## src/rtl/a51_sequencer.sv

```systemverilog
// ---------------------------------------------------------------------------
// a51_sequencer
//
// Control FSM for one complete A5/1 keystream session over three external
// clock-enabled LFSRs (19/22/23 bits). A session runs
//   CLEAR -> KEY (serial, LSB first) -> FRAME (serial, LSB first)
//         -> MIX (majority clocked, output discarded)
//         -> OUT (majority clocked, keystream valid) -> IDLE + done pulse.
//
// Ports
//   clk        system clock, rising edge
//   reset      asynchronous active-high reset, forces IDLE
//   start      session request, accepted only in IDLE
//   abort      synchronous session abort (no done pulse)
//   key        session key, sampled on accepted start
//   frame      frame number, sampled on accepted start
//   clk_bits   clocking taps {r23[10], r22[10], r19[8]}
//   lfsr_clr   synchronous clear request to all LFSRs
//   load_mode  1: LFSR input = feedback ^ load_bit, 0: plain feedback
//   load_bit   serial key/frame bit
//   en19/22/23 per-LFSR shift enables
//   ks_valid   keystream bit is valid at this edge
//   busy       high in every state except IDLE
//   done       one-cycle pulse after the last keystream bit
//   state      current state encoding (debug)
// ---------------------------------------------------------------------------
module a51_sequencer #(
    parameter int KEY_BITS   = 64,
    parameter int FRAME_BITS = 22,
    parameter int MIX_CYCLES = 100,
    parameter int OUT_BITS   = 228
) (
    input  logic                  clk,
    input  logic                  reset,
    input  logic                  start,
    input  logic                  abort,
    input  logic [KEY_BITS-1:0]   key,
    input  logic [FRAME_BITS-1:0] frame,
    input  logic [2:0]            clk_bits,
    output logic                  lfsr_clr,
    output logic                  load_mode,
    output logic                  load_bit,
    output logic                  en19,
    output logic                  en22,
    output logic                  en23,
    output logic                  ks_valid,
    output logic                  busy,
    output logic                  done,
    output logic [2:0]            state
);

    localparam int SH_W    = KEY_BITS + FRAME_BITS;
    localparam int MAX_A   = (KEY_BITS > FRAME_BITS) ? KEY_BITS : FRAME_BITS;
    localparam int MAX_B   = (MIX_CYCLES > OUT_BITS) ? MIX_CYCLES : OUT_BITS;
    localparam int MAX_LEN = (MAX_A > MAX_B) ? MAX_A : MAX_B;
    // At least 9 bits so the default lengths always fit with headroom.
    localparam int CNT_W   = ($clog2(MAX_LEN) > 9) ? $clog2(MAX_LEN) : 9;

    localparam logic [CNT_W-1:0] KEY_LAST   = CNT_W'(KEY_BITS - 1);
    localparam logic [CNT_W-1:0] FRAME_LAST = CNT_W'(FRAME_BITS - 1);
    localparam logic [CNT_W-1:0] MIX_LAST   = CNT_W'(MIX_CYCLES - 1);
    localparam logic [CNT_W-1:0] OUT_LAST   = CNT_W'(OUT_BITS - 1);

    typedef enum logic [2:0] {
        S_IDLE  = 3'd0,
        S_CLEAR = 3'd1,
        S_KEY   = 3'd2,
        S_FRAME = 3'd3,
        S_MIX   = 3'd4,
        S_OUT   = 3'd5
    } state_t;

    state_t           st;
    logic [CNT_W-1:0] cnt;
    logic [SH_W-1:0]  shreg;
    logic             done_r;

    // Majority of the three clocking taps.
    function automatic logic maj3(input logic [2:0] b);
        return (b[0] & b[1]) | (b[0] & b[2]) | (b[1] & b[2]);
    endfunction

    // Sequencing state: state, cycle counter, load shift register, done flop.
    always_ff @(posedge clk or posedge reset) begin
        if (reset) begin
            st     <= S_IDLE;
            cnt    <= '0;
            shreg  <= '0;
            done_r <= 1'b0;
        end else begin
            done_r <= 1'b0;
            // abort wins over every normal transition, but only when busy
            if (abort && (st != S_IDLE)) begin
                st    <= S_IDLE;
                cnt   <= '0;
                shreg <= '0;
            end else begin
                case (st)
                    S_IDLE: begin
                        if (start) begin
                            st    <= S_CLEAR;
                            shreg <= {frame, key};   // key LSB lands in shreg[0]
                            cnt   <= '0;
                        end
                    end
                    S_CLEAR: st <= S_KEY;
                    S_KEY: begin
                        shreg <= shreg >> 1;
                        if (cnt == KEY_LAST) begin
                            st  <= S_FRAME;
                            cnt <= '0;
                        end else begin
                            cnt <= cnt + 1'b1;
                        end
                    end
                    S_FRAME: begin
                        shreg <= shreg >> 1;
                        if (cnt == FRAME_LAST) begin
                            st  <= S_MIX;
                            cnt <= '0;
                        end else begin
                            cnt <= cnt + 1'b1;
                        end
                    end
                    S_MIX: begin
                        if (cnt == MIX_LAST) begin
                            st  <= S_OUT;
                            cnt <= '0;
                        end else begin
                            cnt <= cnt + 1'b1;
                        end
                    end
                    S_OUT: begin
                        if (cnt == OUT_LAST) begin
                            st     <= S_IDLE;
                            cnt    <= '0;
                            done_r <= 1'b1;
                        end else begin
                            cnt <= cnt + 1'b1;
                        end
                    end
                    default: begin
                        // unused encodings recover to IDLE
                        st    <= S_IDLE;
                        cnt   <= '0;
                        shreg <= '0;
                    end
                endcase
            end
        end
    end

    // Output decode: combinational from registered state/shreg and live taps.
    always_comb begin
        logic m;
        m         = maj3(clk_bits);
        lfsr_clr  = 1'b0;
        load_mode = 1'b0;
        load_bit  = 1'b0;
        en19      = 1'b0;
        en22      = 1'b0;
        en23      = 1'b0;
        ks_valid  = 1'b0;
        case (st)
            S_CLEAR: lfsr_clr = 1'b1;
            S_KEY, S_FRAME: begin
                en19      = 1'b1;
                en22      = 1'b1;
                en23      = 1'b1;
                load_mode = 1'b1;
                load_bit  = shreg[0];
            end
            S_MIX, S_OUT: begin
                // a register steps only when its tap agrees with the majority
                en19     = (clk_bits[0] == m);
                en22     = (clk_bits[1] == m);
                en23     = (clk_bits[2] == m);
                ks_valid = (st == S_OUT);
            end
            default: ;
        endcase
    end

    assign busy  = (st != S_IDLE);
    assign done  = done_r;
    assign state = st;

endmodule

```

## config.mk

```make
export PLATFORM = ihp-sg13g2
export DESIGN_NAME = a51_sequencer
export DESIGN_NICKNAME = d
export VERILOG_FILES = /design/src/rtl/a51_sequencer.sv
export SDC_FILE = /design/constraint.sdc
export NUM_CORES = 1
export LEC_CHECK = 0
export ABC_CLOCK_PERIOD_IN_PS = 3530
export BUFFER_PORTS_ARGS = -buffer_cell sg13g2_buf_2
export CAP_MARGIN = 10
export CORE_MARGIN = 22
export CORE_UTILIZATION = 55
export DETAILED_ROUTE_END_ITERATION = 8
export GPL_TIMING_DRIVEN = 0
export PLACE_DENSITY = 0.8
export SLEW_MARGIN = 5
export SYNTH_ARGS = -nofsm -noshare
export SYNTH_HDL_FRONTEND = slang
export SYNTH_SLANG_ARGS = --single-unit
```

## constraint.sdc

```tcl
create_clock -name clk -period 3.53 [get_ports clk]
set_clock_uncertainty 0.2 [all_clocks]
set_input_delay 0 -clock clk [delete_from_list [all_inputs] [get_ports clk]]
set_output_delay 0 -clock clk [all_outputs]
set_load 0.02 [all_outputs]
```

==> flow_summary.json, run 1 <==
{
  "rows": 33,
  "cts_htree_levels": 4,
  "synth_area_per_cell_um2": 16.9,
  "violations": "max-fanout violations",
  "die_w_um": 171,
  "critPathKind": "flop to flop",
  "worst_ep_arrival_time_ns": 2.41,
  "drt-initial-drc-count": 423,
  "cts_tree": "done",
  "drv_fanout": 1,
  "io_buffers": 104,
  "p_per_area_nw_per_um2": 330,
  "yosys_warnings": 1,
  "post-cts-setup-buffers": 0,
  "fmax_mhz": 417,
  "grtUsagemetal4": 0.00990,
  "core_um2": 15700,
  "grt_pass1_vias": 5298,
  "initial_core_util": 0.561,
  "vias_per_cell": 6.51,
  "fin_crit_ns": 2.40,
  "max_stage_delay_ns": 0.39,
  "clk_pin_slew_ns": 0.04,
  "synth_area_um2": 8840,
  "busiest_layer": "Metal2",
  "p_int_mw": 2.92,
  "setup_viol": 0,
  "synth_seq_area_share": 0.549,
  "syn_nets": 617,
  "tns_ns": 0,
  "finalHoldViolCount": 0,
  "clock-root-buffer": "buf_4",
  "dp_cells": 687,
  "grt_use_metal3": 0.145,
  "post-dp-hpwl_um": 15300,
  "slew_violations": 0,
  "hp-class": "input pin to flop",
  "grt_max_degree": 17,
  "nets": 892,
  "route.metal4.wl_um": 1750,
  "yosysTopAreaCellShare": 0.549,
  "synth.largest_area_cell": "dfrbpq_1",
  "tap_cells": 0,
  "grt_setup_unrepaired": "no",
  "grt_pass1_wl_um": 35300,
  "synthTopCellsByCount": "99 x dfrbpq_1, 99 x o21ai_1, 96 x nand2_1, 86 x a22oi_1, 25 x buf_2",
  "cts_made_buffers": 17,
  "dp_slack_ns": 1.52,
  "drc": 0,
  "area_growth_pct": 37.9,
  "clkPwrFrac": 0.160,
  "diodes": 0,
  "dieArea_um2": 29200,
  "clock_path_buffers": 2,
  "synth_cells": 524,
  "antenna_found_initial": 0,
  "start_kind": "flop",
  "cp.required_ns": 3.55,
  "power_frac_comb": 0.292,
  "end_kind": "flop",
  "finalWirelength_um": 22700,
  "die_y_um": 171,
  "instances_no_fill": 810,
  "power_switching_mw": 1.11,
  "cp_max_fo": 8,
  "p_leak_nw": 337,
  "pwr-share-seq": 0.549,
  "cp_cell_sequence": "buf_1 > buf_1 > a21oi_1 > buf_2 > buf_1 > buf_4 > buf_1 > buf_2 > buf_1 > o21ai_1 > dlygate4sd3_1",
  "grtUsageTotal": 0.106,
  "wl_metal3_um": 8900,
  "cpMostUsedCell": "buf_1",
  "io_pins": 105,
  "metal2Wirelength_um": 12100,
  "ir_drop_mv": 4.67,
  "grtUsagemetal2": 0.289,
  "slew_headroom": 0.898,
  "postRouteAntennaNets": 0,
  "status": "finished, violations left",
  "synth_area_leaders": "dfrbpq_1 55%, a22oi_1 11%, o21ai_1 10%",
  "worst_slack_ns": 1.13,
  "clock_latency_ns": 0.34,
  "slowest_stage": "dlygate4sd3_1",
  "grt_overflow": 0,
  "wl_per_cell_um": 28.1,
  "synth.distinct_cells": 31,
  "cts.sinks": 99,
  "num_vias": 5273,
  "swShare": 0.276,
  "synth_seq_cells": 99,
  "worst_pin_slew_ns": 0.255,
  "dr.pass1.iters": 4,
  "drv_cap": 0,
  "min_period_over_period": 0.679,
  "final_layout_size_suffix_gt1_frac": 0.199,
  "place_congestion": 0.529,
  "synth_flop_cell": "dfrbpq_1"
}
## routing by layer
| layer | vias to the layer above | part of all wire |
|---|---|---|
| Metal5 | - | 0 |
| Metal2 | 2458 | 0.53 |
| Metal1 | 2528 | - |
| Metal3 | 287 | 0.39 |
| Metal4 | 0 | 0.077 |
## stage by stage
stage                     hold WS, ns  utilization  power, mW  cell area [um^2]
after floorplan               -0.0949            -       2.87              8840
after global placement        -0.0175        0.621       3.11              9790
after detailed placement     -0.00735        0.649       3.25             10200
after CTS                      0.0144        0.774       3.97             12200
after global routing           0.0304        0.774       4.20             12200
final                          0.0659        0.774       4.03             12200
## worst paths after layout
check	startpoint	end	slack, ns	depth (start not counted)
setup reg to reg	state[1]$_DFFE_PP0P_	shreg[0]$_DFFE_PP0P_	1.13	11
hold / removal	key[24]	shreg[24]$_DFFE_PP0P_	0.07	4
min in group asynchronous	reset	shreg[23]$_DFFE_PP0P_	0.28	4
hold reg to reg	shreg[24]$_DFFE_PP0P_	shreg[24]$_DFFE_PP0P_	0.09	2
setup / recovery	state[1]$_DFFE_PP0P_	shreg[0]$_DFFE_PP0P_	1.13	11
max in group asynchronous	reset	shreg[53]$_DFFE_PP0P_	2.11	7
## cells in the final DEF, fill, tap and decap left out, drive strengths merged, types with 3 or more instances in the layout
cell         instances
a21oi               19
dlygate4sd3         93
nor2b                6
buf                230
nor2                 8
nand3                3
nor4                 5
a22oi               86
o21ai               99
nand2               96
and2                 6
nor3                 9
a21o                 3
dfrbpq              99
inv                 23
nand2b              10
or3                  3
## repair_timing
action,4_1_cts,5_1_grt
hold buffers,93,0
gates resized for setup,0,0
endpoints found under the hold margin,103,0
## area by class of cell
| class | count | area [um^2] |
|---|---|---|
| repair buffers | 256 | 2890 |
| clock inverters | 13 | 70.8 |
| fillers | 588 | 3550 |
| plain buffers | 50 | 543 |
| flip-flops and latches | 99 | 4850 |
| multi-input cells | 365 | 3390 |
| inverters | 10 | 54.4 |
| clock buffers | 17 | 392 |
## power by group through the flow
stage          clock (mW)  sequential, mW  combinational, mW
2_1_floorplan           0            2.18              0.689
3_3_place_gp            0            2.21              0.904
3_5_place_dp            0            2.22               1.03
4_1_cts             0.645            2.20               1.13
5_1_grt             0.687            2.23               1.28
6_report            0.644            2.21               1.17
## flip-flops by register name, indices dropped and copies added (netlist names)
name and count:
done 1, state 3, cnt 9, shreg 86
## cells by family (layout without fill, tap and decap cells)
family,after synthesis,count (layout),share of synthesized area
AO/OA/AOI/OAI,208,208,0.233
AND/OR/NAND/NOR,155,155,0.147
flip-flops,99,99,0.549
buffers and inverters,60,346,0.0675
XOR/XNOR,1,1,0.00164
multiplexers,1,1,0.00205
## worst max-delay path, delay by kind of cell (launching register included)
family	cells	cell delay, ns
AO/OA/AOI/OAI	2	0.21
buffers and inverters	9	1.65
flip-flops	1	0.20
Power figures use the tool's default switching activity.
==> inputs of run 2 (changes only) <==
--- a/config.mk
+++ b/config.mk
@@ -5,14 +5,14 @@
 export SDC_FILE = /design/constraint.sdc
 export NUM_CORES = 1
 export LEC_CHECK = 0
-export ABC_CLOCK_PERIOD_IN_PS = 3530
+export ABC_CLOCK_PERIOD_IN_PS = 2200
 export BUFFER_PORTS_ARGS = -buffer_cell sg13g2_buf_2
 export CAP_MARGIN = 10
 export CORE_MARGIN = 22
-export CORE_UTILIZATION = 55
+export CORE_UTILIZATION = 50
 export DETAILED_ROUTE_END_ITERATION = 8
 export GPL_TIMING_DRIVEN = 0
-export PLACE_DENSITY = 0.8
+export PLACE_DENSITY = 0.77
 export SLEW_MARGIN = 5
 export SYNTH_ARGS = -nofsm -noshare
 export SYNTH_HDL_FRONTEND = slang
==> constraint.sdc (replaced) <==
create_clock -name clk -period 2.2 [get_ports clk]
set_clock_uncertainty 0.2 [all_clocks]
set_input_delay 0 -clock clk [delete_from_list [all_inputs] [get_ports clk]]
set_output_delay 0 -clock clk [all_outputs]
set_load 0.02 [all_outputs]
==> run 2 against run 1 <==
- the run still ends with max-fanout violations unresolved
- cell count fell by 0.12%
- global-route usage fell by 1.1 points
- combinational power rose by 56%
- critical path type unchanged
- highest routed layer is now Metal5
==> flow_summary.json, run 2 (synthesized netlist as in run 1, its figures left out) <==
{
  "status": "finished, violations left",
  "violations": "max-fanout violations",
  "largest_reg_flops": 86,
  "setup_viol": 0,
  "cts_htree_levels": 4,
  "final_layout_size_suffix_gt1_frac": 0.200,
  "dr.pass1.iters": 4,
  "post-dp-hpwl_um": 15500,
  "ir_drop_mv": 6.54,
  "layout_common_cells": "130 x buf_2, 99 x o21ai_1, 99 x dfrbpq_1",
  "worst_pin_slew_ns": 0.247,
  "diodes": 0,
  "wl_metal3_um": 9120,
  "p_leak_nw": 410,
  "finalWirelength_um": 21900,
  "die_y_um": 177,
  "core_um2": 17000,
  "dieArea_um2": 31300,
  "fin_crit_ns": 2.06,
  "grt_setup_unrepaired": "no",
  "metal2Wirelength_um": 11200,
  "final_util": 0.715,
  "p_int_mw": 4.67,
  "wl_per_cell_um": 27.1,
  "min_period_over_period": 0.934,
  "power_frac_comb": 0.285,
  "pwr-share-seq": 0.554,
  "io_pins": 105,
  "multiInputGateArea_um2": 3390,
  "cts.sinks": 99,
  "power_mw": 6.39,
  "grt_pass1_wl_um": 34500,
  "grt_max_degree": 17,
  "cp_max_fo": 8,
  "postRouteAntennaNets": 0,
  "dp_slack_ns": 0.120,
  "p_per_area_nw_per_um2": 524,
  "end_kind": "flop",
  "tns_ns": 0,
  "route.metal4.wl_um": 1590,
  "tap_cells": 0,
  "hp-class": "input pin to flop",
  "final_cell_area_um2": 12200,
  "area_growth_pct": 37.8,
  "seqCellArea_um2": 4850,
  "clk_pin_slew_ns": 0.04,
  "clock_latency_ns": 0.34,
  "drc": 0,
  "grt_pass1_vias": 5235,
  "slew_violations": 0,
  "clock_path_buffers": 2,
  "placed_area_um2": 10200,
  "grtUsageTotal": 0.0953,
  "antenna_found_initial": 0,
  "num_vias": 5267,
  "nets": 891,
  "regMostFlops": "shreg",
  "drv_fanout": 1,
  "critPathKind": "flop to flop",
  "drt-initial-drc-count": 368,
  "clkPwrFrac": 0.161,
  "rows": 34,
  "final_common_cell": "buf_2",
  "cts_made_buffers": 17,
  "worst_slack_ns": 0.145,
  "initial_core_util": 0.519,
  "place_congestion": 0.553,
  "vias_per_cell": 6.51,
  "clock-root-buffer": "buf_4",
  "power_switching_mw": 1.72,
  "io_buffers": 104,
  "finalHoldViolCount": 0,
  "start_kind": "flop",
  "fmax_mhz": 487,
  "die_w_um": 177,
  "slew_headroom": 0.901,
  "worst_ep_arrival_time_ns": 2.08,
  "cp.required_ns": 2.22,
  "cts_tree": "done",
  "grt_overflow": 0,
  "post-cts-setup-buffers": 0,
  "drv_cap": 0,
  "swShare": 0.270,
  "fillCellCount": 729
}
[run 2: cell types whose count changed in the layout (fill, tap and decap cells not counted), sizes merged]
cell	change
dlygate4sd3	-1
[run 2: final cells by class]
class | count | share of cell area
Clock buffer | 17 | 0.0322
Timing Repair Buffer | 255 | 0.236
Inverter | 10 | 0.00447
Buffer | 50 | 0.0445
Clock inverter | 13 | 0.00581
Multi-Input combinational cell | 365 | 0.279
Sequential cell | 99 | 0.398
[run 2: critical path, stage by stage (launching register included)]
cell and delay, ns:
dfrbpq_1 0.21, buf_1 0.10, buf_1 0.15, a21oi_1 0.11
buf_2 0.13, buf_1 0.22, buf_1 0.15, buf_1 0.18
o21ai_1 0.11, dlygate4sd3_1 0.39
[run 2: per-stage QoR]
stage	instances	hold slack, ns
final	809	0.0541
after CTS	809	0.0397
after floorplan	524	-0.0949
after detailed placement	687	-0.0128
after global routing	809	0.0435
after global placement	628	-0.0133
[run 2: power groups by stage]
stage / Sequential, mW / Clock [mW] / Combinational (mW)
6_report: 3.54 / 1.03 / 1.82
5_1_grt: 3.58 / 1.11 / 1.99
4_1_cts: 3.53 / 1.04 / 1.78
3_5_place_dp: 3.56 / 0 / 1.66
3_3_place_gp: 3.55 / 0 / 1.45
2_1_floorplan: 3.51 / 0 / 1.11
[run 2: path summary, 6_finish.rpt]
check,cells after the start,endpoint,slack (ns),from
max in group asynchronous,6,shreg[33]$_DFFE_PP0P_,1.04,reset
max,9,shreg[75]$_DFFE_PP0P_,0.14,state[1]$_DFFE_PP0P_
min in group asynchronous,4,shreg[73]$_DFFE_PP0P_,0.27,reset
max reg2reg,9,shreg[75]$_DFFE_PP0P_,0.14,state[1]$_DFFE_PP0P_
min reg2reg,2,shreg[69]$_DFFE_PP0P_,0.09,shreg[69]$_DFFE_PP0P_
min,4,shreg[1]$_DFFE_PP0P_,0.05,key[1]
[run 2: timing repair]
action                                  CTS  global route
endpoints found under the hold margin    99             0
endpoints found under the setup margin    0            61
hold buffers                             92             0
gates resized for setup                   0             1
[run 2: layer usage]
metal | track usage | share of wire | vias to the layer above
Metal5 | 0 | 0.0018 | -
Metal4 | 0.00698 | 0.073 | 7
Metal3 | 0.137 | 0.42 | 262
Metal2 | 0.252 | 0.51 | 2478
Metal1 | - | - | 2520
==> inputs of run 3 (changes only) <==
--- a/config.mk
+++ b/config.mk
@@ -8,6 +8,7 @@
 export ABC_CLOCK_PERIOD_IN_PS = 2200
 export BUFFER_PORTS_ARGS = -buffer_cell sg13g2_buf_2
 export CAP_MARGIN = 10
+export CORE_ASPECT_RATIO = 0.75
 export CORE_MARGIN = 22
 export CORE_UTILIZATION = 50
 export DETAILED_ROUTE_END_ITERATION = 8
==> run 3 against run 2 <==
- the run still ends with max-fanout violations unresolved
- via count decreased by 1.8%
- final area up 2.9%
- critical path depth grew 1
- global-route usage is 0.42 points higher
- combinational power is essentially flat
- non-clock buffer count unchanged
- setup slack got worse by 0.0010 ns
- cell count unchanged
- wire length increased by 5.4%
- first-iteration DRC count up 6.5%
- total power up 11%
- die area up 0.39%
- critical path type unchanged
- critical endpoint is now shreg[60]$_DFFE_PP0P_
- largest cell class unchanged
==> flow_summary.json, run 3 (synthesized netlist as in run 1, its figures left out) <==
{
  "hold_buffers": 92,
  "nets": 891,
  "post-cts-setup-buffers": 0,
  "finalWirelength_um": 23100,
  "clk_pin_slew_ns": 0.03,
  "cts_resized": 0,
  "core_um2": 17400,
  "diodes": 0,
  "endpoint": "shreg[60]$_DFFE_PP0P_",
  "timing.hold.ws_ns": 0.0678,
  "cts_htree_levels": 4,
  "regMostFlops": "shreg",
  "die_w_um": 198,
  "critPathLaunch": "state[2]$_DFFE_PP0P_",
  "tap_cells": 0,
  "start_kind": "flop",
  "tns_ns": 0,
  "p_leak_nw": 418,
  "place_congestion": 0.557,
  "drv_fanout": 1,
  "fmax_mhz": 486,
  "final_layout_size_suffix_gt1_frac": 0.199,
  "fin_crit_ns": 2.06,
  "ir_drop_mv": 12.9,
  "final_util": 0.722,
  "fillCellCount": 743,
  "cp_max_fo": 8,
  "multiInputGateArea_um2": 3390,
  "cts.sinks": 99,
  "final_common_cell": "buf_2",
  "worst_ep_arrival_time_ns": 2.03,
  "cts_made_buffers": 17,
  "r2r_start": "state[2]$_DFFE_PP0P_",
  "num_vias": 5172,
  "io_buffers": 104,
  "clock-root-buffer": "buf_8",
  "largest_reg_flops": 86,
  "post-dp-hpwl_um": 16100,
  "grt_pass1_wl_um": 36100,
  "route.metal4.wl_um": 1030,
  "clock_latency_ns": 0.30,
  "clock_path_buffers": 2,
  "drt-initial-drc-count": 392,
  "hp-class": "input pin to async pin",
  "wl_metal3_um": 9910,
  "initial_core_util": 0.509,
  "critPathKind": "flop to flop",
  "power_mw": 7.06,
  "rows": 30,
  "grt_setup_unrepaired": "no",
  "antenna_found_initial": 0,
  "metal2Wirelength_um": 12100,
  "io_pins": 105,
  "r2r_slack_ns": 0.14,
  "slew_headroom": 0.898,
  "setup_viol": 0,
  "drv_cap": 0,
  "area_growth_pct": 41.8,
  "vias_per_cell": 6.39,
  "grtUsageTotal": 0.0994,
  "r2r_end": "shreg[60]$_DFFE_PP0P_",
  "slew_violations": 0,
  "p_per_area_nw_per_um2": 563,
  "grt_pass1_vias": 5263,
  "status": "finished, violations left",
  "cts_tree": "done",
  "violations": "max-fanout violations",
  "dieArea_um2": 31400,
  "worst_pin_slew_ns": 0.257,
  "r2r_cells": 10,
  "finalHoldViolCount": 0,
  "cp.required_ns": 2.17,
  "end_kind": "flop",
  "drc": 0,
  "die_y_um": 159,
  "seqCellArea_um2": 4850,
  "grt_overflow": 0,
  "grt_max_degree": 17,
  "postRouteAntennaNets": 0,
  "min_period_over_period": 0.935,
  "dr.pass1.iters": 5,
  "wl_per_cell_um": 28.5,
  "layout_common_cells": "129 x buf_2, 99 x o21ai_1, 99 x dfrbpq_1"
}
==> run 3: changes by cell type in the layout (fill, tap and decap cells not counted) <==
cell and delta:
buf_8 -15, buf_16 +16, buf_4 -1, buf_1 +1
buf_2 -1
==> run 3: per-layer routing <==
| layer | GRT usage | vias to the layer above | part of all wire |
|---|---|---|---|
| Metal2 | 0.256 | 2427 | 0.52 |
| Metal1 | - | 2531 | - |
| Metal4 | 0.00112 | 8 | 0.045 |
| Metal5 | 0 | - | 0.0015 |
| Metal3 | 0.152 | 206 | 0.43 |
==> run 3: through the flow <==
stage / instances / cell area, um^2 / setup WS, ns
after global routing: 809 / 12500 / 0.00940
after detailed placement: 687 / 10200 / 0.290
after floorplan: 524 / 8840 / 0.0871
after global placement: 628 / 9790 / -0.579
after CTS: 809 / 12500 / 0.171
final: 809 / 12500 / 0.144
==> run 3: worst min-delay path by stage <==
stage / start / endpoint / depth (start not counted)
floorplan: frame[21] / shreg[85]$_DFFE_PP0P_ / 2
global placement: frame[21] / shreg[85]$_DFFE_PP0P_ / 3
detailed placement: frame[21] / shreg[85]$_DFFE_PP0P_ / 3
CTS: reset / shreg[74]$_DFFE_PP0P_ / 4
global route: reset / shreg[74]$_DFFE_PP0P_ / 4
finish: reset / shreg[74]$_DFFE_PP0P_ / 4
==> run 3: power breakdown <==
part	total, mW	switching (mW)	internal, mW
sequential	3.55	0.221	3.33
clock	1.67	0.558	1.11
combinational	1.85	1.06	0.794
==> run 3: critical path, cell delays in order (launching register included) <==
cell           delay, ns
dfrbpq_1            0.17
buf_4               0.09
or3_1               0.15
a21oi_1             0.07
buf_2               0.10
buf_1               0.19
buf_4               0.16
buf_2               0.10
buf_1               0.18
o21ai_1             0.11
dlygate4sd3_1       0.41
==> run 3: final cells by class <==
cell class | count | share of cell area
inverter | 10 | 0.00434
timing repair buffer | 255 | 0.229
clock inverter | 13 | 0.00564
sequential | 99 | 0.387
clock buffer | 17 | 0.0598
buffer | 50 | 0.0433
multi-input combinational | 365 | 0.271
